==> config.mk <==
export PLATFORM = asap7
export DESIGN_NAME = sync_tx_sched
export DESIGN_NICKNAME = d
export VERILOG_FILES = /design/src/rtl/sync_pkg.sv /design/src/rtl/rr_arbiter.sv /design/src/rtl/sync_tx_sched.sv
export SDC_FILE = /design/constraint.sdc
export NUM_CORES = 1
export LEC_CHECK = 0
export BUFFER_PORTS_ARGS = -buffer_cell BUFx2_ASAP7_75t_R
export CORE_ASPECT_RATIO = 1.5
export CORE_MARGIN = 1
export CORE_UTILIZATION = 53
export CORNER = TC
export DETAILED_ROUTE_END_ITERATION = 6
export GPL_ROUTABILITY_DRIVEN = 1
export PLACE_DENSITY = 0.82
export REMOVE_ABC_BUFFERS = 1
export SYNTH_ARGS = -nofsm -noshare
export SYNTH_HDL_FRONTEND = slang
export SYNTH_SLANG_ARGS = --single-unit
==> constraint.sdc <==
# times in ps, capacitances in fF
create_clock -name clk_tx -period 353 [get_ports clk_tx]
set_clock_uncertainty 20 [all_clocks]
set_input_delay 70.6 -clock clk_tx [delete_from_list [all_inputs] [get_ports clk_tx]]
set_output_delay 70.6 -clock clk_tx [all_outputs]
set_load 1 [all_outputs]
==> src/rtl/sync_pkg.sv <==
// Shared types and helpers for the clk_tx-side transmit scheduler.
package sync_pkg;

  typedef enum logic [1:0] {
    IDLE     = 2'd0,
    LAUNCH   = 2'd1,
    WAIT_ACK = 2'd2,
    WAIT_REL = 2'd3
  } state_t;

  localparam int DEFAULT_TIMEOUT = 64;

  // Index width, never below 1 so single-bit fields stay legal.
  function automatic int clog2(input int n);
    int r;
    int p;
    r = 0;
    p = 1;
    while (p < n) begin
      p = p * 2;
      r++;
    end
    return (r < 1) ? 1 : r;
  endfunction

endpackage

==> src/rtl/rr_arbiter.sv <==
// Combinational round-robin pick: first set request at or after ptr, with wrap-around.
module rr_arbiter #(
  parameter int NUM_REQ = 4,
  parameter int IDX_W   = 2
) (
  input  logic [NUM_REQ-1:0] req,
  input  logic [IDX_W-1:0]   ptr,
  output logic [NUM_REQ-1:0] grant,
  output logic [IDX_W-1:0]   idx,
  output logic               valid
);

  logic [IDX_W-1:0] j;

  always_comb begin
    grant = '0;
    idx   = '0;
    valid = 1'b0;
    j     = '0;
    for (int k = 0; k < NUM_REQ; k++) begin
      j = IDX_W'((int'(ptr) + k) % NUM_REQ);
      if (!valid && req[j]) begin
        valid    = 1'b1;
        grant[j] = 1'b1;
        idx      = j;
      end
    end
  end

endmodule

==> src/rtl/sync_tx_sched.sv <==
// Round-robin scheduler feeding one sync_multi transmit port through the v/f handshake.
//  state    | meaning
//  IDLE     | waiting for a request with f low; grants and captures the word
//  LAUNCH   | word stable on in_data; raise v next edge, clear timer
//  WAIT_ACK | v high until f seen high
//  WAIT_REL | v low until f seen low
module sync_tx_sched
  import sync_pkg::*;
#(
  parameter int NUM_REQ    = 4,
  parameter int DATA_WIDTH = 8,
  parameter int TIMEOUT    = DEFAULT_TIMEOUT,
  localparam int IDX_W     = clog2(NUM_REQ),
  localparam int TMR_W     = clog2(TIMEOUT + 1)
) (
  input  logic                          clk_tx,
  input  logic                          reset,
  input  logic [NUM_REQ-1:0]            req,
  input  logic [NUM_REQ*DATA_WIDTH-1:0] req_data,
  output logic [NUM_REQ-1:0]            gnt,
  output logic [DATA_WIDTH-1:0]         in_data,
  output logic                          v,
  input  logic                          f,
  output logic                          busy,
  output logic [IDX_W-1:0]              src_id,
  output logic                          err
);

  state_t               state;
  logic [IDX_W-1:0]     ptr;
  logic [TMR_W-1:0]     timer;
  logic [NUM_REQ-1:0]   arb_grant;
  logic [IDX_W-1:0]     arb_idx;
  logic                 arb_valid;
  logic [DATA_WIDTH-1:0] sel_word;
  logic [IDX_W-1:0]     ptr_next;

  rr_arbiter #(
    .NUM_REQ (NUM_REQ),
    .IDX_W   (IDX_W)
  ) u_arb (
    .req   (req),
    .ptr   (ptr),
    .grant (arb_grant),
    .idx   (arb_idx),
    .valid (arb_valid)
  );

  // One-hot AND-OR mux keeps the word select free of variable part-selects.
  always_comb begin
    sel_word = '0;
    for (int i = 0; i < NUM_REQ; i++) begin
      if (arb_grant[i]) sel_word = sel_word | req_data[i*DATA_WIDTH +: DATA_WIDTH];
    end
  end

  assign ptr_next = (arb_idx == IDX_W'(NUM_REQ - 1)) ? '0 : arb_idx + IDX_W'(1);
  assign busy     = (state != IDLE);

  always_ff @(posedge clk_tx or negedge reset) begin
    if (!reset) begin
      state   <= IDLE;
      gnt     <= '0;
      in_data <= '0;
      v       <= 1'b0;
      src_id  <= '0;
      err     <= 1'b0;
      ptr     <= '0;
      timer   <= '0;
    end else begin
      gnt <= '0;
      case (state)
        IDLE: begin
          if (arb_valid && !f) begin
            gnt     <= arb_grant;
            in_data <= sel_word;
            src_id  <= arb_idx;
            ptr     <= ptr_next;
            state   <= LAUNCH;
          end
        end
        LAUNCH: begin
          v     <= 1'b1;
          timer <= '0;
          state <= WAIT_ACK;
        end
        WAIT_ACK, WAIT_REL: begin
          // Timeout wins over any handshake event in the same cycle; timer parks at TIMEOUT.
          if (timer >= TMR_W'(TIMEOUT - 1)) begin
            err   <= 1'b1;
            v     <= 1'b0;
            timer <= TMR_W'(TIMEOUT);
            state <= IDLE;
          end else begin
            timer <= timer + TMR_W'(1);
            if (state == WAIT_ACK && f) begin
              v     <= 1'b0;
              state <= WAIT_REL;
            end else if (state == WAIT_REL && !f) begin
              state <= IDLE;
            end
          end
        end
        default: state <= IDLE;
      endcase
    end
  end

endmodule

==> results.yml, run 1 <==
cts:
  clk_path_buf_depth: 2
  clkSinkCount: 27
  numCtsBuffers: 3
  cts_max_level: 1
  cts_resized: 0
  holdBufCountCts: 0
  cts_setup_buffers: 0
  clkTransAtPathRegs_ps: 45
  clk_latency_ps: 51
  cts_tree: "built"
  clock-root-buffer: "BUFx2"
drt:
  drt_iter0_drc: 63
  detail_route.vias_per_cell: 5.84
  drt-total-wl_um: 463
  antenna_left: 0
  dr_total_vias: 1876
  route.detailed.drc: 0
  detail_route.wl_per_cell_um: 1.44
  drt-pass1-iter-count: 4
timing:
  finalHoldViolations: 0
  timing.setup.tns_ps: 0
  rsz0062_at_grt: "false"
  fin_hold_ws_ps: 7.26
  max_slew_margin_pct: 61.0
  max_freq_mhz: 3350
  finalCritPeriodShare_pct: 84.7
  tightestPinTransition_ps: 125
  period_needed_ps: 299
  setup_viol: 0
  drv_slew: 0
floorplanning:
  die_h_um: 10.3
  num_rows: 30
  dieArea_sq_um: 78.0
  initial_core_util_pct: 54.9
  core_sq_um: 44.6
  fp.dieW_um: 7.55
  io_pins: 56
power_and_ir_drop:
  leakage_nw: 19.7
  p_seq_share_pct: 37.3
  p_sw_share_pct: 39.6
  comb_power_share_pct: 51.1
  power_density_nw_per_um2: 13300
  p_int_w: 0.000248
  p_clk_share_pct: 11.6
  peakVddDrop_mv: 6.74
  p_switching_w: 0.000162
synth:
  ys_seq_area_share_pct: 41.8
  syn_inst: 183
  yosysTopAreaCell: "DFFASRHQNx1"
  synth_ff_type: "DFFASRHQNx1"
  yosys-top-cells-count: "INVx1 (52), DFFASRHQNx1 (27), AO21x1 (15)"
  syn_area_per_cell_sq_um: 0.134
  synth.distinct_cells: 30
  synthArstFlopShare_pct: 100
  yosysMostFrequentCell: "INVx1"
  yosys_warnings: 1
  synth-seq-cells: 27
  ys_top_cells_by_area: "DFFASRHQNx1 (42%), INVx1 (9.3%), AOI22x1 (5.9%)"
  yosysTopAreaCellShare_pct: 41.8
  syn_area_sq_um: 24.5
worst_setup_path:
  critical_path.startpoint_type: "register"
  criticalPathCategory: "reg2reg"
  arrival_ps: 311
  cp.required_ps: 365
  end_kind: "register"
  crit_fanout: 10
grt:
  grt_pass1_vias: 1841
  grt_pass1_wl_um: 756
  grt-ovfl-total: 0
  grt_use_total_pct: 7.33
  grt_max_degree: 28
cells_and_area:
  antennaDiodeCount: 0
  syn2layout_area_growth_pct: 25.6
  nFillCells: 257
  post-route-util_pct: 69.0
  final_nets: 301
  layout-drive-gt1-share_pct: 34.5
run:
  max_cap_violations: 0
placement:
  dp_hpwl_um: 372
  gp_congestion: 0.508
  io_buffers: 55
outcome:
  outcome: "completed"
hold_path:
  hp-class: "in2async"
cells by family after synthesis:
logic type	count (synthesis)	share of synthesized area [%]
and+or+nand+nor	26	9.70
xor gates and xnor gates	1	0.654
AOI/OAI and AO/OA	63	31.9
other	1	0.178
DFF	27	41.8
buffers and inverters	65	15.8
flip-flops by register name (all words and copies together), names as in the netlist:
signal / count
src_id: 2
in_data: 8
v: 1
err: 1
timer: 7
gnt: 4
ptr: 2
state: 2
metrics by stage:
| step | cell area (sq um) | setup WS, ps | power [W] | std cells |
|---|---|---|---|---|
| 3_3_place_gp | 30.4 | 52.3 | 0.000364 | 317 |
| 4_1_cts | 30.8 | 57.5 | 0.000412 | 321 |
| 3_5_place_dp | 30.4 | 49.1 | 0.000367 | 317 |
| 2_1_floorplan | 24.2 | 4.12 | 0.000308 | 198 |
| 5_1_grt | 30.8 | 46.7 | 0.000426 | 321 |
| 6_report | 30.8 | 54.1 | 0.000410 | 321 |
power groups by stage:
stage,sequential [W],combinational [W],clock (W)
floorplan,0.000159,0.000149,0
detailed placement,0.000156,0.000211,0
finish,0.000153,0.000210,0.0000474
global placement,0.000156,0.000208,0
CTS,0.000153,0.000211,0.0000479
global route,0.000156,0.000221,0.0000501
routing by layer:
metal	track usage [%]	wire length, um
M7	0	0
M6	0	0
M2	13.8	138
M4	1.42	38
M3	14.5	228
M5	6.28	57
worst max-delay path, cell delays in order (launching register included):
cell and delay [ps]:
DFFASRHQNx1 93, INVx2 27, AO21x1 28, AO221x1 55
OA222x2 41, AOI22x1 15
path summary, 6_finish.rpt:
check	startpoint	end	slack [ps]	cells past startpoint
worst min-delay path	reset	timer[5]	7	1
worst max register to register	ptr[1]	in_data[1]	54	5
worst max-delay path	ptr[1]	in_data[1]	54	5
worst min register to register	in_data[4]	in_data[4]	35	1
min in group clk_tx	req_data[20]	in_data[4]	16	3
max in group asynchronous	reset	in_data[3]	271	1
layout by cell type, fill, tap and decap left out, types with 2 or more instances in the layout:
cell	n
AO32x1	2
TIEHIx1	27
OA21x2	3
OR4x1	2
BUFx2	58
OR3x1	4
AND2x2	3
OA222x2	8
DFFASRHQNx1	27
OR2x2	5
OA211x2	2
BUFx3	3
AOI21x1	11
INVx1	52
AO21x1	15
NAND2x1	4
AO221x1	5
AO22x1	2
OAI21x1	4
AOI22x1	10
NOR2x1	5
layout make-up:
| cell class | instances | area (sq um) | share of cell area, % |
|---|---|---|---|
| Multi-Input combinational cell | 90 | 10.4 | 33.7 |
| Clock buffer | 4 | 0.423 | 1.37 |
| Inverter | 54 | 2.42 | 7.86 |
| Tap cell | 60 | 1.75 | 5.68 |
| Timing Repair Buffer | 59 | 4.42 | 14.3 |
| Sequential cell | 27 | 10.2 | 33.2 |
| Tie cell | 27 | 1.18 | 3.84 |
No activity file was read; power rests on OpenSTA's default activity.
==> run 2, diff against run 1 <==
==> constraint.sdc (replaced) <==
# times in ps, capacitances in fF
create_clock -name clk_tx -period 280 [get_ports clk_tx]
set_clock_uncertainty 20 [all_clocks]
set_input_delay 56 -clock clk_tx [delete_from_list [all_inputs] [get_ports clk_tx]]
set_output_delay 56 -clock clk_tx [all_outputs]
set_load 1 [all_outputs]
==> run 2 against run 1 <==
  * Die area unchanged
  * Clock-buffer cell count unchanged
  * Global-route usage increased by 0.88 points
  * Maximum frequency increased by 8.8%
  * Register-to-register slack got worse by 49 ps
  * Worst setup slack got worse by 49 ps
  * Cell count increased by 5.6%
  * Critical endpoint is now in_data[6]
  * Largest power group unchanged
==> results.yml, run 2 (synthesis gave the netlist of run 1 again) <==
outcome:
  outcome: "completed"
cts:
  clk_path_buf_depth: 2
  clkSinkCount: 27
  cts_tree: "built"
  clock-root-buffer: "BUFx2"
  clkTransAtPathRegs_ps: 48
  clk_latency_ps: 53
  numCtsBuffers: 3
  cts_max_level: 1
drt:
  drt_iter0_drc: 72
  wl_m2_um: 161
  m3WireLength_um: 273
  route.detailed.drc: 0
  detail_route.vias_per_cell: 5.92
  wl_m4_um: 40
  highest_layer: "M5"
  dr_total_vias: 2008
  detail_route.wl_per_cell_um: 1.55
  drt-pass1-iter-count: 4
  drt-total-wl_um: 524
  antenna_left: 0
timing:
  setup_viol: 0
  timing.setup.tns_ps: 0
  finalHoldViolations: 0
  max_slew_margin_pct: 62.6
  tightestPinTransition_ps: 120
  drv_slew: 0
  fin_hold_ws_ps: 0.750
  max_freq_mhz: 3640
  period_needed_ps: 275
  finalCritPeriodShare_pct: 98.1
floorplanning:
  die_h_um: 10.3
  dieArea_sq_um: 78.0
  initial_core_util_pct: 54.9
  io_pins: 56
  fp.dieW_um: 7.55
  core_sq_um: 44.6
  num_rows: 30
run:
  max_cap_violations: 0
cells_and_area:
  layout-drive-gt1-share_pct: 38.7
  final_common_cell: "BUFx2"
  final_nets: 319
  finalNonFillerCells: 339
  nFillCells: 262
  largest_reg_flops: 8
  layout_common_cells: "BUFx2 (60), INVx1 (52), DFFASRHQNx1 (27), TIEHIx1 (27), BUFx3 (16)"
  antennaDiodeCount: 0
  top_register: "in_data"
  syn2layout_area_growth_pct: 32.7
  largestRegisters: "in_data x8, timer x7, gnt x4"
placement:
  dp_hpwl_um: 417
  dp_cells: 331
  io_buffers: 55
  gp_congestion: 0.542
power_and_ir_drop:
  p_seq_share_pct: 33.6
  p_switching_w: 0.000216
  peakVddDrop_mv: 8.68
  p_clk_share_pct: 10.9
  power_density_nw_per_um2: 17200
  p_sw_share_pct: 38.7
  p_int_w: 0.000343
  comb_power_share_pct: 55.6
  leakage_nw: 22.0
worst_setup_path:
  criticalPathCategory: "reg2reg"
  crit_path_start: "ptr[1]"
  crit_fanout: 6
  rr_worst_depth: 5
  cp.required_ps: 292
  critical_path.startpoint_type: "register"
  arrival_ps: 286
  r2r-start: "ptr[1]"
  end_kind: "register"
hold_path:
  hp-class: "in2reg"
  hp-start: "req_data[19]"
  min_delay_path_depth: 3
grt:
  grt_pass1_wl_um: 841
  grt_max_degree: 28
  grt-ovfl-total: 0
  grt_pass1_vias: 1934
  grt_use_total_pct: 8.21
-- run 2: metal layers --
layer,up-vias,track usage [%]
M1,777,-
M2,1061,15.8
M3,128,17.0
M4,42,1.52
M5,0,5.66
M6,0,0
M7,-,0
-- run 2: worst max-delay path, stage by stage (launching register included) --
cell and delay (ps):
DFFASRHQNx1 81, BUFx3 32, AO21x1 26, AO221x2 43, OA222x2 35, AOI22x1 15
-- run 2: worst paths after layout --
kind / to / slack (ps)
setup / recovery: in_data[6] / 5
hold / removal: in_data[3] / 0.7
setup reg to reg: in_data[6] / 5
hold reg to reg: in_data[5] / 35
max in group asynchronous: in_data[0] / 199
min in group asynchronous: timer[5] / 7
-- run 2: timing repair --
item                                    in CTS  in global routing
hold buffers                                 1                  1
gates resized for setup                      1                  0
pin swaps                                    0                  2
hold endpoints to repair                    27                  1
gates cloned                                 0                  1
endpoints found under the setup margin       8                  6
setup buffers                                1                  0
-- run 2: stage by stage --
step                      total power [W]  instance area (sq um)  util [%]  worst slack [ps]
after detailed placement         0.000495                   31.7      71.1             0.850
after floorplan                  0.000388                   24.2         -             -68.9
after CTS                        0.000557                   32.3      72.4              6.30
after global placement           0.000491                   31.7      71.1              2.42
after global routing             0.000580                   32.5      72.9            -0.469
final                            0.000559                   32.5      72.9              5.37
-- run 2: power by group through the flow --
stage,Clock [W],Sequential (W),Combinational (W)
after global routing,0.0000633,0.000190,0.000327
after CTS,0.0000612,0.000188,0.000308
after floorplan,0,0.000200,0.000188
after global placement,0,0.000192,0.000300
final,0.0000606,0.000188,0.000310
after detailed placement,0,0.000192,0.000303
-- run 2: area by class of cell --
cell class | instances | area [sq um] | share of cell area (%)
clock buffers | 4 | 0.423 | 1.30
inverters | 54 | 2.42 | 7.44
multi-input cells | 91 | 10.5 | 32.4
flip-flops and latches | 27 | 10.2 | 31.5
well taps | 60 | 1.75 | 5.38
tie cells | 27 | 1.18 | 3.63
repair buffers | 76 | 5.99 | 18.4
==> run 3, diff against run 2 <==
--- a/config.mk
+++ b/config.mk
@@ -5,10 +5,11 @@
 export SDC_FILE = /design/constraint.sdc
 export NUM_CORES = 1
 export LEC_CHECK = 0
+export ABC_AREA = 1
 export BUFFER_PORTS_ARGS = -buffer_cell BUFx2_ASAP7_75t_R
 export CORE_ASPECT_RATIO = 1.5
 export CORE_MARGIN = 1
-export CORE_UTILIZATION = 53
+export CORE_UTILIZATION = 56
 export CORNER = TC
 export DETAILED_ROUTE_END_ITERATION = 6
 export GPL_ROUTABILITY_DRIVEN = 1
==> run 3 against run 2 <==
  * The flow now finishes with violations (setup timing)
  * Non-clock buffer count increased by 25
  * Critical path depth rose by 6
  * Wire length rose by 37%
  * Cell area rose by 41%
  * Maximum frequency decreased by 23%
  * Cell count rose by 40%
  * First-iteration DRC count down 69%
  * Area after synthesis is 37% higher
  * Register-to-register slack got worse by 84 ps
  * Clock power shrank 13%
  * Worst hold slack improved by 3.8 ps
  * Sequential share of layout area fell by 9.1 points
  * Critical path type unchanged
  * Largest cell class unchanged
==> results.yml, run 3 <==
outcome:
  outcome: "finished with violations"
  violations: "setup timing"
placement:
  gp_congestion: 0.582
  dp_cells: 456
  placed_cell_area_sq_um: 42.8
  io_buffers: 55
  dp_hpwl_um: 578
grt:
  grt_pass1_wl_mm: 1.17
  grt_max_degree: 28
  grt_pass1_vias: 2768
  grt_use_total_pct: 9.39
  grt-ovfl-total: 0
drt:
  dr_total_vias: 2725
  antenna_left: 0
  detail_route.vias_per_cell: 5.72
  wl_m4_um: 64
  drt-pass1-iter-count: 3
  wl_m2_um: 195
  drt-total-wl_um: 718
  m3WireLength_um: 405
  detail_route.wl_per_cell_um: 1.51
  drt_iter0_drc: 22
  route.detailed.drc: 0
worst_setup_path:
  crit_fanout: 8
  r2r-start: "ptr[0]"
  end_kind: "register"
  criticalPathCategory: "reg2reg"
  critical_path.startpoint_type: "register"
  rr_worst_depth: 11
  cp.required_ps: 297
  setup.reg_to_reg.worst_slack_ps: -79
  arrival_ps: 376
  r2r-end: "in_data[6]"
timing:
  finalCritPeriodShare_pct: 128
  setup_viol: 17
  finalHoldViolations: 0
  max_slew_margin_pct: 62.8
  drv_slew: 0
  timing.setup.tns_ps: -1160
  period_needed_ps: 359
  rsz0062_at_grt: "true"
  tightestPinTransition_ps: 119
  finalWorstSetupSlack_ps: -79.0
  max_freq_mhz: 2790
cells_and_area:
  final_nets: 448
  ff_latch_area_sq_um: 10.2
  final_cell_area_sq_um: 45.8
  finalNonFillerCells: 476
  top_register: "in_data"
  post-route-util_pct: 79.6
  largestRegisters: "in_data x8, timer x7, gnt x4"
  multi_input_area_sq_um: 19.8
  largest_reg_flops: 8
  final_common_cell: "INVx1"
  layout-drive-gt1-share_pct: 36.0
  antennaDiodeCount: 0
  syn2layout_area_growth_pct: 36.0
  layout_common_cells: "INVx1 (67), BUFx2 (60), NOR2x1 (36)"
  nFillCells: 291
power_and_ir_drop:
  power_density_nw_per_um2: 26300
  peakVddDrop_mv: 7.93
  leakage_nw: 33.2
synth:
  yosys_warnings: 1
  synthArstFlopShare_pct: 100
  ys_seq_area_share_pct: 30.4
  yosysTopAreaCellShare_pct: 30.4
  syn_inst: 284
  syn_area_sq_um: 33.7
  syn_area_per_cell_sq_um: 0.118
  yosysMostFrequentCell: "INVx1"
  yosysTopAreaCell: "DFFASRHQNx1"
  yosys-top-cells-count: "INVx1 (69), NOR2x1 (39), AOI21x1 (34)"
  synth_ff_type: "DFFASRHQNx1"
  synth-seq-cells: 27
  ys_top_cells_by_area: "DFFASRHQNx1 (30%), AOI21x1 (12%), NOR2x1 (10%)"
  synth.distinct_cells: 28
floorplanning:
  die_h_um: 11.5
  fp.dieW_um: 8.33
  dieArea_sq_um: 95.7
  initial_core_util_pct: 58.5
  io_pins: 56
  num_rows: 34
  core_sq_um: 57.5
cts:
  cts_max_level: 1
  clock-root-buffer: "BUFx2"
  clkTransAtPathRegs_ps: 53
  cts_tree: "built"
  clk_latency_ps: 54
  numCtsBuffers: 3
  clk_path_buf_depth: 2
  clkSinkCount: 27
run:
  max_cap_violations: 0
hold_path:
  hp-class: "in2async"
[run 3: changes by cell type in the layout (fill, tap and decap cells not counted), moves of 7 or more]
| cell | change |
|---|---|
| BUFx3 | +17 |
| OAI21x1 | +17 |
| NOR3x1 | +8 |
| AO21x1 | -9 |
| NAND2x1 | +19 |
| AND2x2 | +7 |
| INVx1 | +15 |
| NOR2x1 | +31 |
| OA222x2 | -8 |
| AOI21x1 | +23 |
| AOI22x1 | -10 |
[run 3: per-stage QoR]
step	worst slack, ps	hold WS, ps	power [W]
after detailed placement	-79.2	35.8	0.00104
after CTS	-76.0	8.49	0.00117
final	-79.0	4.52	0.00120
after floorplan	-163	14.8	0.000799
after global placement	-71.1	35.3	0.00103
after global routing	-93.0	5.96	0.00125
[run 3: power by group]
group	total, W	switching, W	leakage [nW]	internal (W)
clock	0.0000526	0.0000387	0.358	0.0000139
combinational	0.000963	0.000554	28.4	0.000409
sequential	0.000188	0.0000252	4.50	0.000162
[run 3: final cells by class]
cell class	instances	share of cell area (%)
Sequential cell	27	22.4
Clock buffer	3	0.478
Multi-Input combinational cell	174	43.2
Timing Repair Buffer	101	19.1
Tie cell	27	2.58
Inverter	74	7.55
Timing Repair inverter	1	0.127
Tap cell	68	4.33
Clock inverter	1	0.255
[run 3: critical path, cell delays in order (launching register included)]
cell and delay, ps:
DFFASRHQNx1 75, BUFx3 26, XOR2x2 47, INVx4 15
NOR2x2 14, OAI21x1 13, BUFx6f 23, OR3x1 35
BUFx6f 26, AOI21x1 15, NOR2x1 16, AOI21x1 14
[run 3: kinds of logic (layout without fill, tap and decap cells)]
logic type / Yosys count / after routing / synth area share, %
AOI/OAI and AO/OA: 71 / 71 / 24.1
buffers and inverters: 82 / 180 / 13.5
DFF: 27 / 27 / 30.4
other: 1 / 27 / 0.130
xor gates and xnor gates: 1 / 1 / 0.477
and+or+nand+nor: 102 / 102 / 31.4
[run 3: worst max path at each step]
stage	startpoint	end	cells past startpoint	slack (ps)
after floorplan	ptr[0]	ptr[0]	10	-163
after global placement	ptr[0]	in_data[1]	12	-71
after detailed placement	ptr[0]	in_data[2]	12	-79
after CTS	ptr[0]	in_data[5]	12	-76
after global routing	ptr[0]	in_data[6]	12	-93
final	ptr[0]	in_data[6]	11	-79
[run 3: timing repair]
action / in CTS / in global routing
hold buffers: 2 / 0
pin swaps: 12 / 8
setup endpoints to repair: 18 / 25
setup buffers: 6 / 7
hold endpoints to repair: 28 / 0
cloned: 0 / 1
resized for setup: 17 / 5
[run 3: per-layer routing]
metal | vias to the layer above | track usage [%] | share of wire (%)
M1 | 1085 | - | -
M2 | 1426 | 16.4 | 27
M4 | 41 | 1.59 | 8.9
M3 | 173 | 22.5 | 56
M7 | - | 0 | 0
M6 | 0 | 0 | 0
M5 | 0 | 4.64 | 7.4
